**src/rtl/oled_pkg.sv**
```systemverilog
// Shared types and constants for the SSD1306 SPI transmit path.
// FSM state encoding and FIFO entry width ({dc, data[7:0]}).
package oled_pkg;

    localparam int OLED_ENTRY_W = 9;

    typedef enum logic [1:0] {
        IDLE,
        LOAD,
        LOW,
        HIGH
    } oled_state_e;

endpackage

```
**src/rtl/oled_tx_fifo.sv**
```systemverilog
// Small synchronous FIFO for {dc, data} entries feeding the SPI shifter.
// The head entry is read straight from the array so the shifter can pop
// and use it in the same LOAD cycle; a push into an empty FIFO is only
// visible from the following cycle (no bypass).
module oled_tx_fifo
    import oled_pkg::*;
#(
    parameter int DEPTH = 4,
    parameter int WIDTH = OLED_ENTRY_W
) (
    input  logic                       clk,
    input  logic                       rst,
    input  logic                       push_i,
    input  logic [WIDTH-1:0]           push_data_i,
    input  logic                       pop_i,
    output logic [WIDTH-1:0]           pop_data_o,
    output logic [$clog2(DEPTH):0]     level_o,
    output logic                       full_o,
    output logic                       empty_o
);

    localparam int PW = $clog2(DEPTH);
    localparam int LW = PW + 1;

    logic [WIDTH-1:0] mem [DEPTH];
    logic [PW-1:0]    wr_ptr_q, wr_ptr_d;
    logic [PW-1:0]    rd_ptr_q, rd_ptr_d;
    logic [LW-1:0]    level_q, level_d;
    logic             do_push, do_pop;

    assign full_o     = (level_q == LW'(DEPTH));
    assign empty_o    = (level_q == '0);
    assign level_o    = level_q;
    assign pop_data_o = mem[rd_ptr_q];
    assign do_push    = push_i && !full_o;
    assign do_pop     = pop_i && !empty_o;

    // Pointer and occupancy next-state; simultaneous push and pop keep the level.
    always_comb begin
        wr_ptr_d = wr_ptr_q;
        rd_ptr_d = rd_ptr_q;
        level_d  = level_q;
        if (do_push) begin
            wr_ptr_d = wr_ptr_q + PW'(1);
        end
        if (do_pop) begin
            rd_ptr_d = rd_ptr_q + PW'(1);
        end
        if (do_push && !do_pop) begin
            level_d = level_q + LW'(1);
        end else if (do_pop && !do_push) begin
            level_d = level_q - LW'(1);
        end
    end

    // Pointer/level registers; reset flushes the FIFO.
    always_ff @(posedge clk or posedge rst) begin
        if (rst) begin
            wr_ptr_q <= '0;
            rd_ptr_q <= '0;
            level_q  <= '0;
        end else begin
            wr_ptr_q <= wr_ptr_d;
            rd_ptr_q <= rd_ptr_d;
            level_q  <= level_d;
        end
    end

    // Storage write; contents need no reset since level gates every read.
    always_ff @(posedge clk) begin
        if (do_push) begin
            mem[wr_ptr_q] <= push_data_i;
        end
    end

endmodule

```
**src/rtl/oled_spi_tx.sv**
```systemverilog
// Byte-level SPI (mode 0, MSB first) transmitter for the SSD1306 OLED.
// Bytes tagged with D/C are buffered in oled_tx_fifo and shifted out on
// oled_sclk/oled_sdin; done pulses once per byte at its last SCLK fall.
// Optional chip-select output: define OLED_SPI_TX_CS_EN.
module oled_spi_tx
    import oled_pkg::*;
#(
    parameter int CLK_DIV    = 4,
    parameter int FIFO_DEPTH = 4
) (
    input  logic                          clk,
    input  logic                          rst,
    input  logic                          in_valid,
    output logic                          in_ready,
    input  logic [7:0]                    in_data,
    input  logic                          in_dc,
    output logic                          busy,
    output logic                          done,
    output logic [$clog2(FIFO_DEPTH):0]   fifo_level,
    output logic                          oled_sclk,
    output logic                          oled_sdin,
    output logic                          oled_dc
`ifdef OLED_SPI_TX_CS_EN
    ,
    output logic                          oled_cs_n
`endif
);

    localparam logic [7:0] DIV_LAST = 8'(CLK_DIV - 1);

    oled_state_e            state_q, state_d;
    logic [7:0]             div_q, div_d;
    logic [2:0]             bit_q, bit_d;
    logic [6:0]             shift_q, shift_d;
    logic                   sclk_q, sclk_d;
    logic                   sdin_q, sdin_d;
    logic                   dc_q, dc_d;
    logic                   done_q, done_d;
`ifdef OLED_SPI_TX_CS_EN
    logic                   cs_n_q, cs_n_d;
`endif

    logic                   pop;
    logic [OLED_ENTRY_W-1:0] head;
    logic                   fifo_full, fifo_empty;
    logic                   div_last;

    oled_tx_fifo #(
        .DEPTH (FIFO_DEPTH),
        .WIDTH (OLED_ENTRY_W)
    ) u_fifo (
        .clk         (clk),
        .rst         (rst),
        .push_i      (in_valid),
        .push_data_i ({in_dc, in_data}),
        .pop_i       (pop),
        .pop_data_o  (head),
        .level_o     (fifo_level),
        .full_o      (fifo_full),
        .empty_o     (fifo_empty)
    );

    assign in_ready  = !fifo_full;
    assign busy      = (state_q != IDLE) || !fifo_empty;
    assign done      = done_q;
    assign oled_sclk = sclk_q;
    assign oled_sdin = sdin_q;
    assign oled_dc   = dc_q;
    assign div_last  = (div_q == DIV_LAST);
`ifdef OLED_SPI_TX_CS_EN
    assign oled_cs_n = cs_n_q;
`endif

    // Next-state: divider paces each SCLK half period, data moves only on falls.
    always_comb begin
        state_d = state_q;
        div_d   = div_q;
        bit_d   = bit_q;
        shift_d = shift_q;
        sclk_d  = sclk_q;
        sdin_d  = sdin_q;
        dc_d    = dc_q;
        done_d  = 1'b0;
        pop     = 1'b0;
`ifdef OLED_SPI_TX_CS_EN
        cs_n_d  = cs_n_q;
`endif
        case (state_q)
            IDLE: begin
`ifdef OLED_SPI_TX_CS_EN
                // Release CS one cycle after the final byte completes.
                if (done_q) begin
                    cs_n_d = 1'b1;
                end
`endif
                if (!fifo_empty) begin
                    state_d = LOAD;
                end
            end
            LOAD: begin
                pop     = 1'b1;
                dc_d    = head[8];
                sdin_d  = head[7];
                shift_d = head[6:0];
                bit_d   = 3'd7;
                div_d   = '0;
                state_d = LOW;
`ifdef OLED_SPI_TX_CS_EN
                cs_n_d  = 1'b0;
`endif
            end
            LOW: begin
                if (div_last) begin
                    div_d   = '0;
                    sclk_d  = 1'b1;
                    state_d = HIGH;
                end else begin
                    div_d = div_q + 8'd1;
                end
            end
            HIGH: begin
                if (div_last) begin
                    div_d  = '0;
                    sclk_d = 1'b0;
                    if (bit_q != 3'd0) begin
                        sdin_d  = shift_q[6];
                        shift_d = {shift_q[5:0], 1'b0};
                        bit_d   = bit_q - 3'd1;
                        state_d = LOW;
                    end else begin
                        // Last bit: sdin keeps data[0] while idle.
                        done_d  = 1'b1;
                        state_d = fifo_empty ? IDLE : LOAD;
                    end
                end else begin
                    div_d = div_q + 8'd1;
                end
            end
            default: state_d = IDLE;
        endcase
    end

    // State register; reset drops the partial byte and forces idle outputs.
    always_ff @(posedge clk or posedge rst) begin
        if (rst) begin
            state_q <= IDLE;
            div_q   <= '0;
            bit_q   <= '0;
            shift_q <= '0;
            sclk_q  <= 1'b0;
            sdin_q  <= 1'b0;
            dc_q    <= 1'b0;
            done_q  <= 1'b0;
`ifdef OLED_SPI_TX_CS_EN
            cs_n_q  <= 1'b1;
`endif
        end else begin
            state_q <= state_d;
            div_q   <= div_d;
            bit_q   <= bit_d;
            shift_q <= shift_d;
            sclk_q  <= sclk_d;
            sdin_q  <= sdin_d;
            dc_q    <= dc_d;
            done_q  <= done_d;
`ifdef OLED_SPI_TX_CS_EN
            cs_n_q  <= cs_n_d;
`endif
        end
    end

endmodule

```
**config.mk**
```make
export PLATFORM = asap7
export DESIGN_NAME = oled_spi_tx
export DESIGN_NICKNAME = d
export VERILOG_FILES = /design/src/rtl/oled_pkg.sv /design/src/rtl/oled_tx_fifo.sv /design/src/rtl/oled_spi_tx.sv
export SDC_FILE = /design/constraint.sdc
export NUM_CORES = 1
export LEC_CHECK = 0
export BUFFER_PORTS_ARGS = -buffer_cell BUFx4_ASAP7_75t_R
export CORE_MARGIN = 1.2
export CORE_UTILIZATION = 40
export CORNER = BC
export CTS_CLUSTER_SIZE = 10
export DETAILED_ROUTE_END_ITERATION = 8
export HOLD_SLACK_MARGIN = 12.0
export PLACE_DENSITY_LB_ADDON = 0.12
export SYNTH_ARGS = -nofsm -noshare
export SYNTH_HDL_FRONTEND = slang
export SYNTH_SLANG_ARGS = --single-unit
```
**constraint.sdc**
```tcl
# times in ps, capacitances in fF
create_clock -name clk -period 170 [get_ports clk]
set_input_delay 8.5 -clock clk [delete_from_list [all_inputs] [get_ports clk]]
set_output_delay 8.5 -clock clk [all_outputs]
set_load 5 [all_outputs]
```
==> reports/results.ini, run 1 <==
[outcome]
status = complete, no violations

[sta]
hold_violations = 0
worst_slew_margin_rel = 0.7568
period_share = 0.9818
finalSetupViolations = 0
timing.fmax_mhz = 5992
worst_slew_pin_slew_ps = 77.84
drv_slew = 0
rsz0062_at_grt = true
finalCriticalPeriod_ps = 166.9
hold_ws_ps = 15.00
fin_skew_ps = 3.245

[worst_setup_path]
crit_cells = 6
path_cells = BUFx3 -> NAND2x2 -> OA211x2 -> BUFx3 -> NAND2x2 -> AO21x1
cp_slowest_cell = DFFASRHQNx1
cp.required_ps = 208
cp_num_buf_inv = 2
crit_arrival_ps = 205
crit_family = compound AO/OA/AOI/OAI gates
cpPeakStageDelay_ps = 44
reg2regPathDepth = 6
crit_type = flip-flop to flip-flop
endpoint_kind = flip-flop
startpoint_type = flip-flop
crit_fanout = 6
r2r_slack_ps = 3

[yosys]
syn_area_per_cell_um2 = 0.1344
ys_warn_count = 1
ys_top_cells_by_area = DFFASRHQNx1 24%, DFFHQNx1 21%, AO21x1 8.2%
synthCells = 371
synth-main-ff-cell = DFFHQNx1
synth_seq_cells = 67
syn-cell-area_um2 = 49.88
synthArstFlopShare = 0.4627
yosysUniqueCellTypes = 34
yosys-top-cells-count = 63 x INVx1, 47 x AO21x1, 36 x DFFHQNx1, 32 x AND3x1, 31 x DFFASRHQNx1
synth.most_common_cell = INVx1
synth_top_area_share = 0.2356
ys_seq_area_frac = 0.4461
synth_top_area_cell = DFFASRHQNx1

[clock_tree]
clockBufferDepth = 2
cts_sinks = 67
cts-root-buf = BUFx4
insertion_delay_ps = 47
htree_levels = 3
cts_made_buffers = 9
cts.clk_slew.worst_paths_ps = 15
cts_tree = built

[routing]
wl_per_cell_um = 1.731
wl_um = 1009
first_iter_violations = 89
wl_m4_um = 50
vias_per_cell = 6.148
route.detailed.drc = 0
final_antenna_net_count = 0
route.m3.wl_um = 474
wl_m2_um = 448
vias = 3584
drt-pass1-iter-count = 4

[final_layout]
diodes = 0
post-route-util = 0.5285
finalInstanceArea_um2 = 63.50
area_growth_pct = 27.30
drive_gt1_frac = 0.3877
layout.nets = 510

[placed_design]
dp_hpwl_um = 694.6
placed_cell_area_um2 = 56.80
port_buffers = 20
gp_congestion = 0.5240

[power_and_ir_drop]
p_leak_nw = 36.50
p_switching_mw = 1.284
total_power_mw = 3.595
swShare = 0.3573
internal-power_mw = 2.311
powerDensity_mw_per_mm2 = 56620
p_seq_frac = 0.346
ir_drop_uv = 15060
comb_power_share = 0.538
clkPwrFrac = 0.116

[floorplan]
chipWidth_um = 13.57
start_util = 0.4152
dieArea_um2 = 184.0
fp-row-count = 40
core_um2 = 120.1
ios = 21
die_y_um = 13.57

[global_route]
overflow = 0
grt_max_degree = 32
track_usage = 0.06865
first_global_vias = 3312
grt_pass1_wl_um = 1595

[flow_run]
cap_viol_max_count = 0

[min_path]
hold_class = input pin to async pin

-- state kept, by name, summed over array words and instances, names as in the netlist --
name and cells:
u_fifo.wr_ptr_q 2, u_fifo.level_o 3, bit_q 3, shift_q 7
u_fifo.rd_ptr_q 2, oled_sclk 1, done 1, state_q 2
oled_dc 1, oled_sdin 1, div_q 8, u_fifo.mem 36
-- power groups by stage --
stage	clock [mW]	combinational (mW)	sequential [mW]
after global placement	0	1.74	1.28
after CTS	0.423	1.86	1.25
final	0.416	1.93	1.24
after global routing	0.440	2.02	1.26
after detailed placement	0	1.75	1.28
after floorplan	0	1.46	1.26
-- logic make-up (layout without fill, tap and decap cells) --
logic type,after synthesis,after routing,synth area share
xor+xnor,9,9,0.02894
other cells,1,31,0.0008769
flops,67,67,0.4461
simple gates,99,103,0.2014
compound gates,109,109,0.2274
buf+inv,86,184,0.09529
-- area by class of cell --
class,count,area [µm²]
inverter,64,2.887
sequential,67,22.25
tie,31,1.356
clock buffer,14,1.487
clock inverter,2,0.1166
timing repair buffer,104,9.404
multi-input combinational,221,23.66
tap,80,2.333
fill,635,56.64
-- what timing repair did --
item | in CTS | in global routing
endpoints found under the setup margin | 3 | 37
setup buffers | 14 | 6
gates resized for setup | 5 | 13
hold buffers | 31 | 0
pin swaps | 1 | 6
cloned | 0 | 5
endpoints found under the hold margin | 69 | 0
-- stage by stage --
stage | std cells | setup WS [ps] | TNS [ps]
floorplan | 401 | 2.339 | 0
global placement | 512 | 2.761 | 0
detailed placement | 512 | 1.822 | 0
CTS | 572 | 0.4179 | 0
global route | 583 | -1.141 | -5.546
finish | 583 | 3.099 | 0
-- worst paths after layout --
check / start / endpoint
worst min-delay path: rst / u_fifo.wr_ptr_q[0]$_DFFE_PP0P_
min in group clk: in_valid / u_fifo.level_o[1]$_DFFE_PP0P_
worst max register to register: u_fifo.level_o[1]$_DFFE_PP0P_ / u_fifo.mem[3][8]$_DFFE_PP_
worst max-delay path: u_fifo.level_o[1]$_DFFE_PP0P_ / u_fifo.mem[3][8]$_DFFE_PP_
worst min register to register: u_fifo.mem[3][4]$_DFFE_PP_ / u_fifo.mem[3][4]$_DFFE_PP_
max in group asynchronous: rst / bit_q[0]$_DFFE_PP0P_
-- cell usage in the layout (no fill, tap or decap), types with 4 or more instances in the layout --
cell         count
NAND2x1         21
AOI21x1         12
NOR2x1           9
TIEHIx1         31
DFFASRHQNx1     31
NAND2x2          7
OA211x2         16
DFFHQNx1        36
INVx1           63
OR3x4            7
OR2x2            4
AO21x1          47
BUFx2           34
OA21x2          20
BUFx6f           8
AND3x1          32
XNOR2x2          9
AND4x1           4
BUFx3           47
BUFx4           25
AO221x1          7
-- metal layers --
metal	vias to the layer above	GRT usage	share of wire
M1	1471	-	-
M2	1970	0.1660	0.44
M3	114	0.1265	0.47
M4	29	0.01596	0.050
M5	0	0.03028	0.036
M6	0	0	0
M7	-	0	0
-- worst reg2reg max path: stages, from the launching register on --
cell and delay [ps]:
DFFASRHQNx1 44, BUFx3 17, NAND2x2 8, OA211x2 32, BUFx3 24, NAND2x2 16, AO21x1 18
Power figures use the tool's default switching activity.
==> run 2: changes to the inputs <==
==> constraint.sdc (replaced) <==
# times in ps, capacitances in fF
create_clock -name clk -period 170 [get_ports clk]
set_input_delay 34 -clock clk [delete_from_list [all_inputs] [get_ports clk]]
set_output_delay 34 -clock clk [all_outputs]
set_load 5 [all_outputs]
==> reports/results.ini, run 2 (synthesis gave the netlist of run 1 again) <==
[floorplan]
chipWidth_um = 13.57  ; unchanged
fp-row-count = 40  ; unchanged
ios = 21  ; unchanged
core_um2 = 120.1  ; unchanged
die_y_um = 13.57  ; unchanged
start_util = 0.4152  ; unchanged
dieArea_um2 = 184.0  ; unchanged

[worst_setup_path]
cp.required_ps = 136  ; -72 ps
crit_type = flip-flop to primary output
path_cells = BUFx6f -> BUFx6f -> OR2x2 -> BUFx6f
cpMostUsedCell = BUFx6f
startpoint_type = flip-flop
cp_slowest_cell = DFFASRHQNx1
cpPeakStageDelay_ps = 44  ; about the same
crit_fanout = 4  ; -2
endpoint_kind = primary output
crit_arrival_ps = 156  ; -49 ps

[placed_design]
placedCellCount = 511  ; -0.20%
dp_hpwl_um = 684.9  ; -1.4%
placed_cell_area_um2 = 56.95  ; +0.26%
dp_slack_ps = 1.303  ; -0.5186 ps
port_buffers = 20  ; unchanged
gp_congestion = 0.5208  ; -0.61%

[global_route]
overflow = 0  ; unchanged
grt_max_degree = 32  ; unchanged
first_global_vias = 3252  ; -1.8%
track_usage = 0.06882  ; +0.0001656
grt_pass1_wl_um = 1584  ; -0.69%

[final_layout]
most-common-layout-cells = 60 x INVx1, 47 x AO21x1, 37 x BUFx3, 36 x DFFHQNx1, 32 x AND3x1
layout_commonest_cell = INVx1
drive_gt1_frac = 0.3667  ; -0.02101
largest_register = u_fifo.mem
largestRegisters = u_fifo.mem: 36 flops, div_q: 8 flops, shift_q: 7 flops
post-route-util = 0.5239  ; -0.004611
diodes = 0  ; unchanged
largest_reg_flops = 36  ; unchanged
layout.nets = 487  ; -4.5%
stdcell_count = 560  ; -3.9%
finalInstanceArea_um2 = 62.94  ; -0.87%
area_growth_pct = 26.19

[sta]
worst_slew_margin_rel = 0.7508  ; -0.005990
worst_slack_ps = -19.60  ; -22.70 ps
finalSetupViolations = 50  ; +50
hold_ws_ps = 15.77  ; +0.7652 ps
finalCriticalPeriod_ps = 189.6  ; +22.70 ps
period_share = 1.115  ; +0.1335
fin_skew_ps = 3.122  ; -0.1231 ps
worst_slew_pin_slew_ps = 79.76  ; +1.917 ps
drv_slew = 0  ; unchanged
timing.fmax_mhz = 5274  ; -12%
rsz0062_at_grt = true
hold_violations = 0  ; unchanged
tns_ps = -434.0  ; -434.0 ps

[routing]
route.m3.wl_um = 485  ; +2.3%
wl_m2_um = 442  ; -1.3%
wl_m4_um = 50  ; unchanged
drt-pass1-iter-count = 2  ; -2
vias = 3606  ; +0.61%
wl_um = 1007  ; -0.20%
highest_layer = M5
wl_per_cell_um = 1.798  ; +3.9%
vias_per_cell = 6.439  ; +4.7%
first_iter_violations = 79  ; -11%
final_antenna_net_count = 0  ; unchanged
route.detailed.drc = 0  ; unchanged

[clock_tree]
insertion_delay_ps = 47  ; about the same
cts.clk_slew.worst_paths_ps = 17  ; about the same
cts_sinks = 67  ; unchanged
clockBufferDepth = 2  ; unchanged
cts_made_buffers = 9  ; unchanged
htree_levels = 3  ; unchanged
cts_tree = built
cts-root-buf = BUFx4

[power_and_ir_drop]
powerDensity_mw_per_mm2 = 58250  ; +2.9%
total_power_mw = 3.666  ; +2.0%
ir_drop_uv = 17880  ; +19%
p_leak_nw = 36.81  ; +0.87%

[flow_run]
cap_viol_max_count = 0  ; unchanged

[outcome]
violations = negative setup slack
status = finished, violations left

[min_path]
hold_class = input pin to async pin

## run 2: where the power goes
part	leakage [nW]	internal, mW	total, mW	switching (mW)
combinational	26.3	1.06	1.99	0.930
clock	1.28	0.218	0.433	0.215
sequential	9.26	1.07	1.24	0.172
## run 2: what timing repair did
action,in CTS,in global routing
gates cloned,2,6
gates resized for setup,27,13
hold buffers,9,0
setup endpoints to repair,9,55
hold endpoints to repair,9,0
pin swaps,23,15
setup buffers,14,2
## run 2: area by class of cell
| cell class | instances | area, µm² |
|---|---|---|
| clock buffer | 14 | 1.531 |
| clock inverter | 2 | 0.1458 |
| fill | 635 | 57.20 |
| inverter | 64 | 2.974 |
| multi-input combinational | 223 | 24.25 |
| sequential | 67 | 22.25 |
| tap | 80 | 2.333 |
| tie | 31 | 1.356 |
| timing repair buffer | 79 | 8.106 |
## run 2: path summary, 6_finish.rpt
check	startpoint	to	slack, ps	depth (start not counted)
hold / removal	rst	u_fifo.level_o[1]$_DFFE_PP0P_	16	3
min in group clk	in_dc	u_fifo.mem[1][8]$_DFFE_PP_	18	3
setup reg to reg	u_fifo.level_o[2]$_DFFE_PP0P_	u_fifo.mem[3][7]$_DFFE_PP_	-13	7
hold reg to reg	u_fifo.mem[3][1]$_DFFE_PP_	u_fifo.mem[3][1]$_DFFE_PP_	44	2
setup / recovery	u_fifo.level_o[2]$_DFFE_PP0P_	in_ready	-20	4
max in group asynchronous	rst	oled_sdin$_DFFE_PP0P_	132	3
## run 2: critical path, delay by kind of cell (launching register included)
| family | cells | cell delay, ps |
|---|---|---|
| DFF | 1 | 44 |
| buffers and inverters | 3 | 45 |
| and+or+nand+nor | 1 | 18 |
## run 2: metal layers
layer / track usage / vias to the layer above
M1: - / 1430
M6: 0 / 0
M7: 0 / -
M5: 0.02463 / 0
M4: 0.01552 / 28
M2: 0.1675 / 2013
M3: 0.1304 / 135
==> run 3: changes to the inputs <==
--- a/config.mk
+++ b/config.mk
@@ -13,6 +13,7 @@
 export DETAILED_ROUTE_END_ITERATION = 8
 export HOLD_SLACK_MARGIN = 12.0
 export PLACE_DENSITY_LB_ADDON = 0.12
+export RECOVER_POWER = 25
 export SYNTH_ARGS = -nofsm -noshare
 export SYNTH_HDL_FRONTEND = slang
 export SYNTH_SLANG_ARGS = --single-unit
==> reports/results.ini, run 3 (synthesis gave the netlist of run 1 again) <==
[global_route]
grt_max_degree = 32  ; unchanged
track_usage = 0.06882  ; unchanged
overflow = 0  ; unchanged
first_global_vias = 3252  ; unchanged
grt_pass1_wl_um = 1584  ; unchanged

[routing]
first_iter_violations = 75  ; -5.1%
vias_per_cell = 6.430  ; -0.14%
wl_um = 1009  ; +0.20%
final_antenna_net_count = 0  ; unchanged
drt-pass1-iter-count = 2  ; unchanged
route.detailed.drc = 0  ; unchanged
vias = 3601  ; -0.14%
wl_per_cell_um = 1.802  ; +0.20%

[sta]
period_share = 1.116  ; about the same
fin_skew_ps = 3.195  ; +0.07350 ps
hold_violations = 0  ; unchanged
worst_slack_ps = -19.65  ; -0.05550 ps
worst_slew_margin_rel = 0.6597  ; -0.09110
drv_slew = 0  ; unchanged
timing.fmax_mhz = 5273  ; about the same
finalSetupViolations = 50  ; unchanged
rsz0062_at_grt = true
worst_slew_pin_slew_ps = 108.9  ; +29.15 ps
hold_ws_ps = 17.45  ; +1.681 ps
finalCriticalPeriod_ps = 189.7  ; +0.05550 ps

[worst_setup_path]
startpoint = u_fifo.level_o[2]$_DFFE_PP0P_
cp_slowest_cell = DFFASRHQNx1
crit_fanout = 4  ; unchanged
cpPeakStageDelay_ps = 44  ; about the same
cp.required_ps = 136  ; about the same
crit_type = flip-flop to primary output
path_cells = BUFx6f -> BUFx6f -> OR2x2 -> BUFx6f
r2r_slack_ps = -13  ; about the same
r2r_start = u_fifo.level_o[2]$_DFFE_PP0P_
crit_family = buffers and inverters
endpoint_kind = primary output
cpMostUsedCell = BUFx6f
startpoint_type = flip-flop
crit_arrival_ps = 156  ; about the same
cp_num_buf_inv = 3  ; unchanged

[final_layout]
layout.nets = 487  ; unchanged
diodes = 0  ; unchanged
largestRegisters = u_fifo.mem: 36 flops, div_q: 8 flops, shift_q: 7 flops
largest_reg_flops = 36  ; unchanged
most-common-layout-cells = 60 x INVx1, 47 x AO21x1, 36 x BUFx3, 36 x DFFHQNx1, 32 x AND3x1
area_growth_pct = 26.16  ; about the same
drive_gt1_frac = 0.3667  ; unchanged
post-route-util = 0.5238  ; about the same
layout_commonest_cell = INVx1
largest_register = u_fifo.mem

[placed_design]
gp_congestion = 0.5208  ; unchanged
dp_hpwl_um = 684.9  ; unchanged
port_buffers = 20  ; unchanged

[min_path]
hold_class = input pin to flip-flop
hold_start = in_dc

[power_and_ir_drop]
powerDensity_mw_per_mm2 = 58270  ; about the same
p_leak_nw = 36.79  ; about the same
ir_drop_uv = 17890  ; about the same

[clock_tree]
insertion_delay_ps = 47  ; about the same
cts_made_buffers = 9  ; unchanged
clockBufferDepth = 2  ; unchanged
cts-root-buf = BUFx4
cts.clk_slew.worst_paths_ps = 18  ; about the same
htree_levels = 3  ; unchanged
cts_tree = built
cts_sinks = 67  ; unchanged

[floorplan]
start_util = 0.4152  ; unchanged
fp-row-count = 40  ; unchanged
chipWidth_um = 13.57  ; unchanged
dieArea_um2 = 184.0  ; unchanged
core_um2 = 120.1  ; unchanged
ios = 21  ; unchanged
die_y_um = 13.57  ; unchanged

[flow_run]
cap_viol_max_count = 0  ; unchanged

[outcome]
status = finished, violations left
violations = negative setup slack

[run 3: worst register-to-register path, delay by kind of cell, from the launching register on]
family                 cells  stage delay [ps]
DFF                        1               44
buffers and inverters      4               66
AOI/OAI and AO/OA          2               45
and+or+nand+nor            1               19
[run 3: worst paths after layout]
check | to | cells past startpoint
max in group asynchronous | oled_sdin$_DFFE_PP0P_ | 3
worst max-delay path | in_ready | 4
worst min-delay path | u_fifo.mem[1][8]$_DFFE_PP_ | 3
worst max register to register | u_fifo.mem[3][7]$_DFFE_PP_ | 7
worst min register to register | u_fifo.mem[3][1]$_DFFE_PP_ | 2
min in group asynchronous | u_fifo.wr_ptr_q[1]$_DFFE_PP0P_ | 3
[run 3: layout make-up]
type | count | area [µm²]
flip-flops and latches | 67 | 22.25
well taps | 80 | 2.333
multi-input cells | 223 | 24.25
repair buffers | 79 | 8.092
clock buffers | 14 | 1.531
inverters | 64 | 2.974
tie cells | 31 | 1.356
clock inverters | 2 | 0.1458
fillers | 636 | 57.21
[run 3: routing by layer]
| layer | GRT usage | vias to the layer above | wire length (µm) |
|---|---|---|---|
| M2 | 0.1675 | 2010 | 444 |
| M5 | 0.02463 | 0 | 28 |
| M1 | - | 1430 | - |
| M4 | 0.01552 | 28 | 49 |
| M7 | 0 | - | 0 |
| M6 | 0 | 0 | 0 |
| M3 | 0.1304 | 133 | 487 |
[run 3: timing repair]
action | CTS | global route
endpoints found under the hold margin | 9 | 0
setup endpoints to repair | 9 | 55
hold buffers | 9 | 0
pin swaps | 23 | 15
setup buffers | 14 | 2
gates cloned | 2 | 6
resized for setup | 27 | 13
[run 3: stage by stage]
stage / instances / worst slack (ps) / cell area (µm²) / setup TNS [ps] / power (mW)
3_5_place_dp: 511 / 1.303 / 56.95 / 0 / 3.028
4_1_cts: 552 / -19.54 / 61.73 / -411.0 / 3.603
6_report: 560 / -19.65 / 62.93 / -431.8 / 3.667
3_3_place_gp: 511 / 0.7939 / 56.95 / 0 / 3.022
5_1_grt: 560 / -27.39 / 62.93 / -644.6 / 3.794
2_1_floorplan: 401 / 2.339 / 51.19 / 0 / 2.719
[run 3: where the power goes]
| part | total (mW) | internal [mW] | switching (mW) |
|---|---|---|---|
| clock network | 0.433 | 0.218 | 0.216 |
| logic | 1.99 | 1.06 | 0.930 |
| registers | 1.24 | 1.07 | 0.172 |
